File: src/rtl/pipeline_pkg.sv
// Shared pipeline types and constants used by the fetch/decode queue and later stages.
package pipeline_pkg;

    localparam int XLEN = 32;
    localparam logic [XLEN-1:0] NOP_INSTR = 32'h0000_0013;

    // One fetched word; the ID/EX payload reuses this layout.
    typedef struct packed {
        logic [XLEN-1:0] pc;
        logic [XLEN-1:0] pc_plus4;
        logic [XLEN-1:0] instr;
    } fetch_entry_t;

endpackage

File: src/rtl/sync_fifo_core.sv
// Generic storage for the fetch queue: entry array, wrapping pointers and occupancy.
module sync_fifo_core
    import pipeline_pkg::*;
#(
    parameter int DEPTH = 4,
    parameter int PTR_W = 2
) (
    input  logic               clock,
    input  logic               reset,
    input  logic               push,
    input  logic               pop,
    input  logic               clear,
    input  fetch_entry_t       wr_data,
    output fetch_entry_t       rd_data,
    output logic [PTR_W:0]     count
);

    localparam logic [PTR_W:0] FULL_COUNT = (PTR_W + 1)'(DEPTH);

    fetch_entry_t     mem [DEPTH];
    logic [PTR_W-1:0] wr_ptr;
    logic [PTR_W-1:0] rd_ptr;
    logic             do_push;
    logic             do_pop;

    // Guard against overflow/underflow even if the caller forgets to gate.
    assign do_push = push && !clear && (count != FULL_COUNT);
    assign do_pop  = pop && !clear && (count != '0);

    // Payload storage is deliberately left unreset; occupancy decides validity.
    always_ff @(posedge clock) begin
        if (do_push) begin
            mem[wr_ptr] <= wr_data;
        end
    end

    always_ff @(posedge clock or posedge reset) begin
        if (reset) begin
            wr_ptr <= '0;
            rd_ptr <= '0;
            count  <= '0;
        end else if (clear) begin
            wr_ptr <= '0;
            rd_ptr <= '0;
            count  <= '0;
        end else begin
            if (do_push) begin
                wr_ptr <= wr_ptr + PTR_W'(1);
            end
            if (do_pop) begin
                rd_ptr <= rd_ptr + PTR_W'(1);
            end
            case ({do_push, do_pop})
                2'b10:   count <= count + (PTR_W + 1)'(1);
                2'b01:   count <= count - (PTR_W + 1)'(1);
                default: count <= count;
            endcase
        end
    end

    assign rd_data = mem[rd_ptr];

    count_in_range: assert property (@(posedge clock) disable iff (reset) count <= FULL_COUNT);

endmodule

File: src/rtl/fetch_decode_queue.sv
// Decoupling queue between fetch and decode, with redirect flush and a saturating drop counter.
module fetch_decode_queue
    import pipeline_pkg::*;
#(
    parameter int              DEPTH     = 4,
    parameter int              PTR_W     = 2,
    parameter logic [XLEN-1:0] NOP_INSTR = pipeline_pkg::NOP_INSTR
) (
    input  logic              clock,
    input  logic              reset,
    input  logic              flush,
    input  logic              in_valid,
    input  logic [XLEN-1:0]   in_pc,
    input  logic [XLEN-1:0]   in_pc_plus4,
    input  logic [XLEN-1:0]   in_instruction,
    output logic              in_ready,
    output logic              out_valid,
    output logic [XLEN-1:0]   out_pc,
    output logic [XLEN-1:0]   out_pc_plus4,
    output logic [XLEN-1:0]   out_instruction,
    input  logic              out_ready,
    output logic [PTR_W:0]    count,
    output logic [7:0]        flush_drops
);

    localparam logic [PTR_W:0] FULL_COUNT = (PTR_W + 1)'(DEPTH);

    fetch_entry_t wr_entry;
    fetch_entry_t head_entry;
    logic         push;
    logic         pop;
    logic [8:0]   drop_sum;

    assign in_ready  = (count != FULL_COUNT);
    assign out_valid = (count != '0);
    assign push      = in_valid && in_ready && !flush;
    assign pop       = out_valid && out_ready && !flush;

    assign wr_entry.pc       = in_pc;
    assign wr_entry.pc_plus4 = in_pc_plus4;
    assign wr_entry.instr    = in_instruction;

    sync_fifo_core #(
        .DEPTH (DEPTH),
        .PTR_W (PTR_W)
    ) u_core (
        .clock   (clock),
        .reset   (reset),
        .push    (push),
        .pop     (pop),
        .clear   (flush),
        .wr_data (wr_entry),
        .rd_data (head_entry),
        .count   (count)
    );

    // Empty queue presents a harmless NOP so decode never sees stale storage.
    always_comb begin
        out_pc          = '0;
        out_pc_plus4    = '0;
        out_instruction = NOP_INSTR;
        if (out_valid) begin
            out_pc          = head_entry.pc;
            out_pc_plus4    = head_entry.pc_plus4;
            out_instruction = head_entry.instr;
        end
    end

    assign drop_sum = {1'b0, flush_drops} + 9'(count);

    always_ff @(posedge clock or posedge reset) begin
        if (reset) begin
            flush_drops <= '0;
        end else if (flush) begin
            flush_drops <= (drop_sum > 9'd255) ? 8'hFF : drop_sum[7:0];
        end
    end

endmodule

File: config.mk
export PLATFORM = ihp-sg13g2
export DESIGN_NAME = fetch_decode_queue
export DESIGN_NICKNAME = d
export VERILOG_FILES = /design/src/rtl/pipeline_pkg.sv /design/src/rtl/sync_fifo_core.sv /design/src/rtl/fetch_decode_queue.sv
export SDC_FILE = /design/constraint.sdc
export NUM_CORES = 1
export LEC_CHECK = 0
export BUFFER_PORTS_ARGS = -buffer_cell sg13g2_buf_2
export CAP_MARGIN = 5
export CORE_ASPECT_RATIO = 0.8
export CORE_MARGIN = 18
export CORE_UTILIZATION = 36
export CTS_CLUSTER_SIZE = 4
export DETAILED_ROUTE_END_ITERATION = 8
export PLACE_DENSITY = 0.61
export SLEW_MARGIN = 20
export SYNTH_ARGS = -nofsm -noshare
export SYNTH_HDL_FRONTEND = slang
export SYNTH_SLANG_ARGS = --single-unit
File: constraint.sdc
create_clock -name clock -period 1 [get_ports clock]
set_input_delay 0.1 -clock clock [delete_from_list [all_inputs] [get_ports clock]]
set_output_delay 0.1 -clock clock [all_outputs]
set_load 0.01 [all_outputs]
==> After elaboration in Yosys (flattened, before gate mapping) <==
Memory sizes are Yosys's and may differ from the RTL's.
Cells that the tools add are included.
{ "totals": {"register_bits": 15, "ramBits": 384, "output_inout_bits": 109, "n_memories": 1} }
{ "classes": {"n_addsub": 5, "n_lt_le_gt_ge": 1, "eq_ne": 3, "n_mux": 12, "n_reduce_logical": 13} }
{ "mem_list": {"columns": ["name", "words", "word_bits", "read_ports", "rd_ports_with_merged_regs", "wr", "line", "text"], "rows": [
  ["u_core.mem", 4, 96, 1, 0, 1, "sync_fifo_core.sv:20", "fetch_entry_t mem [DEPTH];"]
]} }
{ "op_table": {"columns": ["cell", "count"], "rows": [
  ["2-to-1 mux 32 bit", 3],
  ["adder 8 x 3 -> 9 bit", 1],
  ["> comparator 9 x 8 -> 1 bit (second input constant)", 1],
  ["logical AND 1 bit", 8],
  ["2-to-1 mux 2 bit", 4],
  ["2-to-1 mux 8 bit", 1],
  ["case mux 3 bit (2 select lines)", 1],
  ["nonzero test 3 bit", 2],
  ["adder 2 x 1 -> 2 bit (second input constant)", 2],
  ["nonzero test 2 bit", 2],
  ["adder 3 x 1 -> 3 bit (second input constant)", 1],
  ["2-to-1 mux 3 bit", 1],
  ["inequality test 3 bit (second input constant)", 1],
  ["subtractor 3 x 1 -> 3 bit (second input constant)", 1],
  ["equality test 2 x 1 -> 1 bit (second input constant)", 1],
  ["equality test 2 bit (second input constant)", 1],
  ["2-to-1 mux 1 bit", 2],
  ["logical NOT 1 bit", 1]
]} }

==> Logic depth before layout (Yosys ltp) <==
Gate-level depths: netlist (run 1).
{ "depth": {"depth_word": 8, "ltp_mapped": 8, "ltp_nobuf": 5} }

==> Cells and area by module <==
Synthesis (run 1) repeated with hierarchy kept, for this count alone.
{ "unflattened": {"hier_cells": 1159, "area_unflattened_um2": 33488.3} }
{ "by_module_without_submodules": {"columns": ["module", "n_inst", "cells_per_inst", "area_each_um2"], "rows": [
  ["sync_fifo_core", 1, 989, 31599.6],
  ["fetch_decode_queue", 1, 170, 1888.7]
]} }

==> Worst setup path before layout (run 1) <==
OpenSTA, ideal clock, no wires.
{ "synth_timing": {"path_type": "register -> register", "from": "register u_core.count[0]", "to": "memory u_core.mem[0][21] in the netlist's numbering", "setup_ps": 122, "t_arrival_ps": 1031, "setup_slack_ps": -152, "stages_incl_launch_ff": 9, "n_path_buf": 4, "synth_period_minus_slack_ps": 1152, "path_cell_list": "dfrbpq_1 -> buf_8 -> nor2_2 -> a21o_1 -> nor4_2 -> buf_8 -> buf_16 -> buf_16 -> mux2_1"} }
{ "synth_via": {"elab_chain_len": 7} }
{ "synth_lines": {"columns": ["item", "line", "text"], "rows": [
  ["start, declared", "sync_fifo_core.sv:15", "output logic [PTR_W:0] count"],
  ["start signal, assigned", "sync_fifo_core.sv:54", "2'b10: count <= count + (PTR_W + 1)'(1);"],
  ["start signal, assigned", "sync_fifo_core.sv:55", "2'b01: count <= count - (PTR_W + 1)'(1);"],
  ["start signal, assigned", "sync_fifo_core.sv:56", "default: count <= count;"],
  ["inequality test 3 bit *", "sync_fifo_core.sv:27, fetch_decode_queue.sv:34", null],
  ["logical AND 1 bit (2 in series)", "fetch_decode_queue.sv:36", "assign push = in_valid && in_ready && !flush;"],
  ["logical AND 1 bit", "sync_fifo_core.sv:27", "assign do_push = push && !clear && (count != FULL_COUNT);"],
  ["logical AND 1 bit *", "sync_fifo_core.sv:27", null],
  ["2-to-1 mux 1 bit *", "sync_fifo_core.sv:32", "if (do_push) begin"],
  ["2-to-1 mux 1 bit (implied by the code) *", "sync_fifo_core.sv:33", "mem[wr_ptr] <= wr_data;"],
  ["end, declared", "sync_fifo_core.sv:20", null]
]} }
Mark *: on every way between the ends. The rest lies on a longest branch, timed or not.

==> Final worst setup path (run 1) <==
{ "layout_timing": {"from": "register u_core.rd_ptr[0]", "to": "output port out_instruction[7]"} }
{ "layout_via": {"elab_chain_len": 2} }
{ "layout_lines": {"columns": ["item", "line", "text"], "rows": [
  ["start, declared", "sync_fifo_core.sv:22", "logic [PTR_W-1:0] rd_ptr;"],
  ["start signal, assigned", "sync_fifo_core.sv:51", "rd_ptr <= rd_ptr + PTR_W'(1);"],
  ["memory (4 x 96 bit)", null, null],
  ["2-to-1 mux 32 bit", "fetch_decode_queue.sv:62", "if (out_valid) begin"],
  ["end, declared", "fetch_decode_queue.sv:20", "output logic [XLEN-1:0] out_instruction,"]
]} }
No other way between the ends.

==> metrics.csv, run 1 <==
stage,metric,value,unit
grt,gr usage total,7.18,%
floorplanning,Initial Util,36.6,%
route,via count,11500,
worst_hold_path,Hold Crit Class,input port to flop,
clock_tree,# H-tree levels,4,
floorplanning,die area,116000,um^2
timing,max-fanout violation count,1,
timing,final period utilization,136,%
synth,top-area cell type share of the netlist area,58.4,%
critical_path,worst path arrival time,1260,ps
synth,library cells used by synthesis,33,
floorplanning,Die Wd,377,um
pwr,pwr/cell area,1230,nW/um^2
floorplanning,Die H,309,um
synth,synthesized instance count,1149,
route,TritonRoute pass-1 iters,4,
clock_tree,clock buffer count from CTS,117,
grt,number of global-route vias before repair,13300,
placed_design,RePlAce Congestion,0.492,
route,Post-Route WL,63.9,mm
synth,synth warn,1,
critical_path,Setup crit end kind,output port,
timing,setup violators final,490,
timing,min cycle time layout,1360,ps
grt,antenna violations before repair,0,
pwr,Final Power,62200,uW
timing,setup ws final,-362,ps
timing,Slew @ Worst Pin,225,ps
final_layout,most frequent cells in the layout,"394 x dfrbpq_1, 388 x mux2_1, 384 x tiehi, 229 x buf_2, 224 x buf_16",
timing,f_max,734,MHz
job,MaxCap Viol Count,0,
status,failing checks,"max-fanout violations, negative setup slack",
critical_path,critical path's slowest cell,mux4_1,
placed_design,Port Buffers,209,
floorplanning,n_taps,0,
synth,post-synth top area cell,dfrbpq_1,
route,Post-DRT Antenna Nets,0,
floorplanning,FP Rows,71,
timing,RSZ-0062 raised after global routing,yes,
grt,Congestion Overflow GR,0,
final_layout,Layout Nets,2213,
synth,cell area after synthesis,33500,um^2
route,vias per cell,5.41,
floorplanning,Placeable Area,91300,um^2
grt,largest net degree at the start of global routing,17,
critical_path,cell mode on critical path,buf_16,
critical_path,CP top delay family,buffers and inverters,
final_layout,Layout fillers,4383,
clock_tree,Clock Latency Late Sink,340,ps
critical_path,critical path cell sequence,buf_8 > buf_16 > buf_16 > mux4_1 > and2_1 > buf_2,
critical_path,WP buf/inv,4,
pwr,Lkg Pwr,3.12,uW
clock_tree,clock sinks,399,
route,Routed WL per cell,30.0,um
pwr,Max VDD drop,105,mV
final_layout,"commonest non-fill, non-tap cell in the layout",dfrbpq_1,
synth,Synth area leaders,"dfrbpq_1 58%, mux2_1 21%, mux4_1 11%",
synth,syn_area_per_cell,29.1,um^2
clock_tree,Longest Clk Path Bufs,3,
placed_design,hpwl dp,45.9,mm
final_layout,share of layout cells above drive strength 1,25.8,%
clock_tree,Root Buffer,buf_16,
grt,global-route wire length before repair,97.9,mm
timing,Layout Skew,10.0,ps
critical_path,type of the worst setup path,flop to output port,
critical_path,Worst Path Max Fanout,7,
timing,"Slew Viols, Final",0,
critical_path,Worst EP required,900,ps
synth,Synth Register Bits,399,
timing,Hold WS,133,ps
final_layout,synthesis-to-layout area growth,51.6,%
route,Iteration-0 DRC Markers,412,
timing,"Hold Vio Cnt, Final",0,
clock_tree,CTS tree,done,
final_layout,Inserted Diodes,0,
floorplanning,I/O pin count,210,
timing,total negative slack,-129340,ps
critical_path,CP Launch Type,flop,
clock_tree,clk slew on worst S/H paths,20,ps
route,DRC errors left,0,
status,status,"complete, but fails checks",
synth,sequential fraction of the synthesis area,58.4,%
timing,max_slew headroom,91.0,%
critical_path,CP max stage delay,250,ps
==> sequential cells by signal, summed over array words and instances, names as in the netlist <==
| register | flops |
|---|---|
| u_core.wr_ptr | 2 |
| u_core.rd_ptr | 2 |
| u_core.count | 3 |
| flush_drops | 8 |
| u_core.mem | 384 |
==> cell usage after synthesis <==
master	instances
nand2b_1	2
buf_4	11
buf_8	24
a221oi_1	2
or2_1	4
buf_2	28
inv_1	8
nor3_1	2
tiehi	1
nor2_1	8
a21o_1	1
buf_16	10
inv_2	1
nor4_2	2
nor2b_1	3
and3_1	4
mux2_1	388
nand4_1	3
nor3_2	1
o21ai_1	12
nand3_1	5
and2_1	95
dfrbpq_1	399
a22oi_1	2
xor2_1	4
a21oi_2	1
mux4_1	96
buf_1	12
xnor2_1	2
nand2_1	9
nor2_2	1
a21oi_1	7
nand3b_1	1
==> final timing paths <==
path / end / from / cells past startpoint / slack [ps]
min in group asynchronous: flush_drops[3]$_DFFE_PP0P_ / reset / 2 / 150
hold / removal: flush_drops[2]$_DFFE_PP0P_ / flush / 4 / 130
setup / recovery: out_instruction[7] / u_core.rd_ptr[0]$_DFFE_PP0P_ / 6 / -360
setup reg to reg: u_core.mem[2][34]$_DFFE_PP_ / u_core.count[1]$_DFFE_PP0P_ / 12 / -340
max in group asynchronous: u_core.count[2]$_DFFE_PP0P_ / reset / 3 / 630
hold reg to reg: u_core.mem[2][17]$_DFFE_PP_ / u_core.mem[2][17]$_DFFE_PP_ / 1 / 310
==> tightest hold or removal path, stage by stage <==
cell and delay [ps]:
buf_2 80, buf_1 120, a21oi_1 90, a21oi_1 40
==> cell families (layout without fill, tap and decap cells) <==
logic type      count (synthesis)  after routing  synth area share [%]
simple gates                  140            140                  3.88
mux                           484            484                  32.0
xor+xnor                        6              6                 0.260
flops                         399            399                  58.4
buf+inv                        94            691                  4.70
other cells                     1            384                0.0217
compound gates                 25             25                 0.748
==> routing by layer <==
layer | wire (um) | global-route usage [%] | up-vias | part of all wire [%]
Metal1 | - | - | 6243 | -
Metal2 | 34800 | 17.4 | 5189 | 54
Metal3 | 28300 | 11.8 | 90 | 44
Metal4 | 856 | 0.0919 | 0 | 1.3
Metal5 | 0 | 0 | - | 0
==> power by group <==
| group | internal (uW) | switching, uW |
|---|---|---|
| Combinational | 5150 | 2460 |
| Sequential | 27700 | 1560 |
| Clock | 18700 | 6660 |
| Total | 51500 | 10700 |
==> per-stage QoR <==
stage | util, % | cell area (um^2) | setup slack [ps] | cells
after global placement | 43.3 | 39500 | -197 | 1836
after global routing | 55.5 | 50700 | -501 | 2129
after CTS | 54.9 | 50200 | -460 | 2117
after floorplan | - | 36500 | -123 | 1532
after detailed placement | 43.3 | 39500 | -244 | 1836
final | 55.5 | 50700 | -362 | 2129
==> cell type report <==
| type | instances | area, um^2 | share of cell area (%) |
|---|---|---|---|
| flip-flops and latches | 399 | 19600 | 38.5 |
| multi-input cells | 655 | 12400 | 24.3 |
| clock buffers | 135 | 5890 | 11.6 |
| tie cells | 384 | 2790 | 5.49 |
| repair buffers | 546 | 10100 | 19.9 |
| clock inverters | 1 | 5.44 | 0.0107 |
| inverters | 9 | 54.4 | 0.107 |
==> timing repair <==
item                                    4_1_cts  5_1_grt
endpoints found under the setup margin      491      498
pin swaps                                    11       12
hold endpoints to repair                    386        0
hold buffers                                 98        0
gates resized for setup                     223       78
setup buffers                                51       30
No activity file was read; power rests on OpenSTA's default activity.
==> run 2, diff against run 1 <==
Settings changed: CTS_BUF_LIST set to sg13g2_buf_16.
==> metrics.csv, run 2 (synthesized netlist as in run 1, its figures left out) <==
stage,metric,value,unit
route,Post-Route WL,63.8,mm
final_layout,Layout Nets,2213,
grt,antenna violations before repair,0,
timing,setup violators final,490,
floorplanning,Die Wd,377,um
final_layout,largest register by flop count,u_core.mem,
final_layout,"commonest non-fill, non-tap cell in the layout",dfrbpq_1,
clock_tree,# H-tree levels,4,
route,Routed WL per cell,30.0,um
timing,"Slew Viols, Final",0,
grt,gr usage total,7.18,%
final_layout,Layout fillers,4382,
pwr,pwr/cell area,1220,nW/um^2
timing,f_max,734,MHz
grt,number of global-route vias before repair,13300,
placed_design,Setup WS pre-CTS,-244,ps
floorplanning,Placeable Area,91300,um^2
critical_path,critical path's slowest cell,mux4_1,
timing,"Hold Vio Cnt, Final",0,
timing,Slew @ Worst Pin,224,ps
final_layout,share of layout cells above drive strength 1,25.8,%
status,failing checks,"max-fanout violations, negative setup slack",
route,TritonRoute pass-1 iters,4,
critical_path,Worst Path Max Fanout,7,
clock_tree,clock buffer count from CTS,117,
route,Iteration-0 DRC Markers,452,
floorplanning,n_taps,0,
placed_design,hpwl dp,45.9,mm
timing,RSZ-0062 raised after global routing,yes,
worst_hold_path,Hold Crit Class,input port to flop,
placed_design,RePlAce Congestion,0.492,
critical_path,Setup crit start,u_core.rd_ptr[0]$_DFFE_PP0P_,
critical_path,critical path cell sequence,buf_8 > buf_16 > buf_16 > mux4_1 > and2_1 > buf_2,
final_layout,Largest register FFs,384,
final_layout,most frequent cells in the layout,"394 x dfrbpq_1, 388 x mux2_1, 384 x tiehi, 229 x buf_2, 224 x buf_16",
critical_path,CP Launch Type,flop,
placed_design,Port Buffers,209,
clock_tree,clk slew on worst S/H paths,20,ps
timing,Layout Skew,9.28,ps
critical_path,cell mode on critical path,buf_16,
floorplanning,die area,116000,um^2
pwr,Max VDD drop,106,mV
clock_tree,Longest Clk Path Bufs,3,
clock_tree,Root Buffer,buf_16,
floorplanning,FP Rows,71,
grt,largest net degree at the start of global routing,17,
floorplanning,Initial Util,36.6,%
critical_path,Worst EP required,900,ps
job,MaxCap Viol Count,0,
timing,final period utilization,136,%
route,DRC errors left,0,
timing,min cycle time layout,1360,ps
floorplanning,Die H,309,um
grt,Congestion Overflow GR,0,
route,vias per cell,5.41,
final_layout,Inserted Diodes,0,
timing,max_slew headroom,91.1,%
critical_path,Reg-to-Reg Start,u_core.count[1]$_DFFE_PP0P_,
critical_path,worst path arrival time,1260,ps
timing,max-fanout violation count,1,
pwr,Lkg Pwr,3.12,uW
grt,global-route wire length before repair,97.9,mm
clock_tree,clock sinks,399,
pwr,Final Power,62100,uW
final_layout,Largest regs,"u_core.mem (384), flush_drops (8), u_core.count (3)",
route,Post-DRT Antenna Nets,0,
final_layout,synthesis-to-layout area growth,51.6,%
clock_tree,Clock Latency Late Sink,330,ps
route,via count,11500,
critical_path,CP max stage delay,250,ps
floorplanning,I/O pin count,210,
critical_path,Setup crit end kind,output port,
clock_tree,CTS tree,done,
status,status,"complete, but fails checks",
critical_path,reg-to-reg setup timing slack,-340,ps
timing,setup ws final,-362,ps
worst_hold_path,hold_sp,flush,
critical_path,type of the worst setup path,flop to output port,
run 2: changes by cell type in the layout (fill, tap and decap cells not counted), sizes merged:
cell,delta
buf,-6
inv,+6
run 2: routing by layer:
layer | GRT usage, % | wire, um | vias up | part of all wire, %
Metal1 | - | - | 6240 | -
Metal2 | 17.4 | 34700 | 5178 | 54
Metal3 | 11.8 | 28200 | 102 | 44
Metal4 | 0.0919 | 941 | 0 | 1.5
Metal5 | 0 | 0 | - | 0
run 2: worst max-delay path: cells and delay by family (launching register included):
family | cells | cell delay [ps]
flops | 1 | 190
buf+inv | 4 | 360
simple gates | 1 | 100
mux | 1 | 250
run 2: worst paths after layout:
| path | to | depth (start not counted) |
|---|---|---|
| max in group asynchronous | u_core.count[2]$_DFFE_PP0P_ | 3 |
| hold / removal | flush_drops[2]$_DFFE_PP0P_ | 4 |
| min in group asynchronous | flush_drops[3]$_DFFE_PP0P_ | 2 |
| setup / recovery | out_instruction[7] | 6 |
| setup reg to reg | u_core.mem[2][49]$_DFFE_PP_ | 12 |
| hold reg to reg | u_core.mem[2][17]$_DFFE_PP_ | 1 |
run 2: final cells by class:
| cell class | instances | area, um^2 | share of cell area, % |
|---|---|---|---|
| clock buffer | 129 | 5850 | 11.5 |
| inverter | 9 | 54.4 | 0.107 |
| clock inverter | 7 | 38.1 | 0.0751 |
| multi-input combinational | 655 | 12400 | 24.4 |
| timing repair buffer | 546 | 10100 | 19.9 |
| tie | 384 | 2790 | 5.49 |
| sequential | 399 | 19600 | 38.6 |
run 2: metrics by stage:
step	util (%)	setup TNS [ps]	area, um^2	std cells	hold slack [ps]
2_1_floorplan	-	-16230	36500	1532	229
3_3_place_gp	43.3	-58580	39500	1836	308
3_5_place_dp	43.3	-60960	39500	1836	309
4_1_cts	54.9	-156690	50200	2117	23.7
5_1_grt	55.5	-178230	50700	2129	83.7
6_report	55.5	-128780	50700	2129	129
run 2: what timing repair did:
item,4_1_cts,5_1_grt
hold buffers,98,0
gates resized for setup,223,78
setup buffers,51,30
setup endpoints to repair,491,498
hold endpoints to repair,386,0
pin swaps,11,12
cloned,0,0
run 2: report_power, final:
| group | total, uW | internal (uW) | switching, uW |
|---|---|---|---|
| logic | 7600 | 5150 | 2450 |
| clock network | 25300 | 18600 | 6660 |
| registers | 29200 | 27700 | 1560 |
==> run 3, diff against run 2 <==
==> constraint.sdc (replaced) <==
create_clock -name clock -period 1 [get_ports clock]
set_input_delay 0.15 -clock clock [delete_from_list [all_inputs] [get_ports clock]]
set_output_delay 0.15 -clock clock [all_outputs]
set_load 0.01 [all_outputs]
==> metrics.csv, run 3 (synthesized netlist as in run 1, its figures left out) <==
stage,metric,value,unit
grt,Congestion Overflow GR,0,
route,via count,11600,
critical_path,CP Launch Type,flop,
timing,max-fanout violation count,1,
timing,"Slew Viols, Final",0,
timing,final period utilization,141,%
job,MaxCap Viol Count,0,
grt,largest net degree at the start of global routing,17,
final_layout,Sequential Area,19600,um^2
critical_path,CP max stage delay,190,ps
final_layout,share of layout cells above drive strength 1,26.0,%
route,vias per cell,5.47,
critical_path,type of the worst setup path,flop to output port,
timing,f_max,709,MHz
grt,antenna violations before repair,0,
clock_tree,Root Buffer,buf_16,
clock_tree,Longest Clk Path Bufs,3,
floorplanning,I/O pin count,210,
critical_path,Setup crit end kind,output port,
placed_design,Port Buffers,209,
timing,"Hold Vio Cnt, Final",0,
final_layout,synthesis-to-layout area growth,51.9,%
critical_path,Worst Path Max Fanout,5,
route,Post-DRT Antenna Nets,0,
final_layout,area occupied by multi-input gates,12300,um^2
floorplanning,Initial Util,36.6,%
clock_tree,clock buffer count from CTS,117,
floorplanning,FP Rows,71,
status,failing checks,"max-fanout violations, negative setup slack",
route,Routed WL per cell,30.5,um
floorplanning,Placeable Area,91300,um^2
timing,setup violators final,494,
pwr,pwr/cell area,1230,nW/um^2
final_layout,largest register by flop count,u_core.mem,
route,wire length on Metal3,27.7,mm
route,DRC errors left,0,
critical_path,cell mode on critical path,buf_8,
clock_tree,clock sinks,399,
clock_tree,# H-tree levels,4,
critical_path,critical path's slowest cell,dfrbpq_2,
route,WL Metal2,36.5,mm
route,Iteration-0 DRC Markers,349,
critical_path,Worst EP required,850,ps
clock_tree,Clock Latency Late Sink,330,ps
floorplanning,n_taps,0,
timing,max_slew headroom,90.6,%
critical_path,WP buf/inv,6,
final_layout,Largest register FFs,384,
clock_tree,CTS tree,done,
placed_design,cell count after placement,1853,
timing,Layout Skew,9.78,ps
final_layout,Layout Nets,2201,
route,TritonRoute pass-1 iters,4,
route,Post-Route WL,64.5,mm
grt,number of global-route vias before repair,13300,
final_layout,most frequent cells in the layout,"394 x dfrbpq_1, 388 x mux2_1, 384 x tiehi, 235 x buf_16, 226 x buf_2",
final_layout,"commonest non-fill, non-tap cell in the layout",dfrbpq_1,
timing,setup ws final,-410,ps
pwr,Max VDD drop,27.2,mV
status,status,"complete, but fails checks",
final_layout,Largest regs,"u_core.mem (384), flush_drops (8), u_core.count (3)",
timing,RSZ-0062 raised after global routing,yes,
floorplanning,Die H,309,um
final_layout,Layout fillers,4350,
grt,gr usage total,7.26,%
critical_path,CP top delay family,buffers and inverters,
timing,Slew @ Worst Pin,235,ps
placed_design,hpwl dp,46.5,mm
route,Routed Metal4 length,378,um
floorplanning,die area,116000,um^2
clock_tree,clk slew on worst S/H paths,20,ps
placed_design,RePlAce Congestion,0.491,
floorplanning,Die Wd,377,um
worst_hold_path,Hold Crit Class,input port to flop,
pwr,Lkg Pwr,3.13,uW
final_layout,Inserted Diodes,0,
critical_path,worst path arrival time,1260,ps
final_layout,post-route insts no fill,2117,
grt,global-route wire length before repair,99.0,mm
timing,min cycle time layout,1410,ps
pwr,Final Power,62300,uW
critical_path,critical path cell sequence,buf_8 > nor3_2 > inv_4 > buf_16 > buf_1 > buf_8 > and2_2 > buf_8,
-- run 3: changes by cell type in the layout (fill, tap and decap cells not counted) --
cell,previous run,this run
dlygate4sd3_1,98,84
buf_16,224,235
buf_8,69,62
and2_1,93,90
and2_2,2,5
buf_2,229,226
buf_1,45,46
nand2b_1,1,2
nand2b_2,1,0
nor2b_1,2,3
nor2b_2,1,0
-- run 3: worst paths after layout --
check                                             from                            to  slack, ps  cells past startpoint
setup / recovery           u_core.count[1]$_DFFE_PP0P_            out_instruction[2]       -410                      8
min in group asynchronous                        reset    flush_drops[1]$_DFFE_PP0P_        180                      2
max in group asynchronous                        reset  u_core.wr_ptr[1]$_DFFE_PP0P_        600                      3
hold / removal                         in_pc_plus4[19]   u_core.mem[1][51]$_DFFE_PP_         50                      2
hold reg to reg            u_core.mem[1][88]$_DFFE_PP_   u_core.mem[1][88]$_DFFE_PP_        310                      1
setup reg to reg           u_core.count[0]$_DFFE_PP0P_   u_core.mem[0][81]$_DFFE_PP_       -400                     10
-- run 3: worst reg2reg max path: stages (launching register included) --
cell      delay, ps
dfrbpq_2        190
buf_2            90
buf_8            70
nor2_2           30
buf_1            60
a21o_1          130
nor4_2          160
buf_4           180
buf_16          100
buf_16          100
mux2_1          160
-- run 3: cell type report --
cell class              instances  area share, %
repair buffers                534           20.0
inverters                       9          0.107
tie cells                     384           5.49
flip-flops and latches        399           38.5
clock buffers                 129           11.5
clock inverters                 7         0.0750
multi-input cells             655           24.3
-- run 3: routing by layer --
metal	vias to the layer above	track usage, %	part of all wire [%]
Metal2	5310	18.1	57
Metal4	0	0.0331	0.59
Metal3	71	11.6	43
Metal5	-	0	0
Metal1	6201	-	-
-- run 3: repair_timing --
item	CTS	global route
pin swaps	29	9
endpoints found under the hold margin	276	0
hold buffers	84	0
setup endpoints to repair	499	499
setup buffers	38	9
gates resized for setup	227	31
-- run 3: report_power, final --
part           switching (uW)  internal (uW)  total [uW]
clock                    6650          18600       25300
combinational            2510           5250        7770
sequential               1580          27700       29200
total                   10700          51500       62300
-- run 3: through the flow --
step           cell area (um^2)  TNS (ps)  hold WS, ps  util, %  setup slack (ps)
5_1_grt                   50800   -214180         5.35     55.6              -540
3_3_place_gp              39800    -68180          308     43.6              -242
2_1_floorplan             36500    -16230          279        -              -123
3_5_place_dp              39900    -76460          309     43.6              -554
6_report                  50800   -164030         48.1     55.6              -410
4_1_cts                   50400   -151960         4.03     55.1              -490
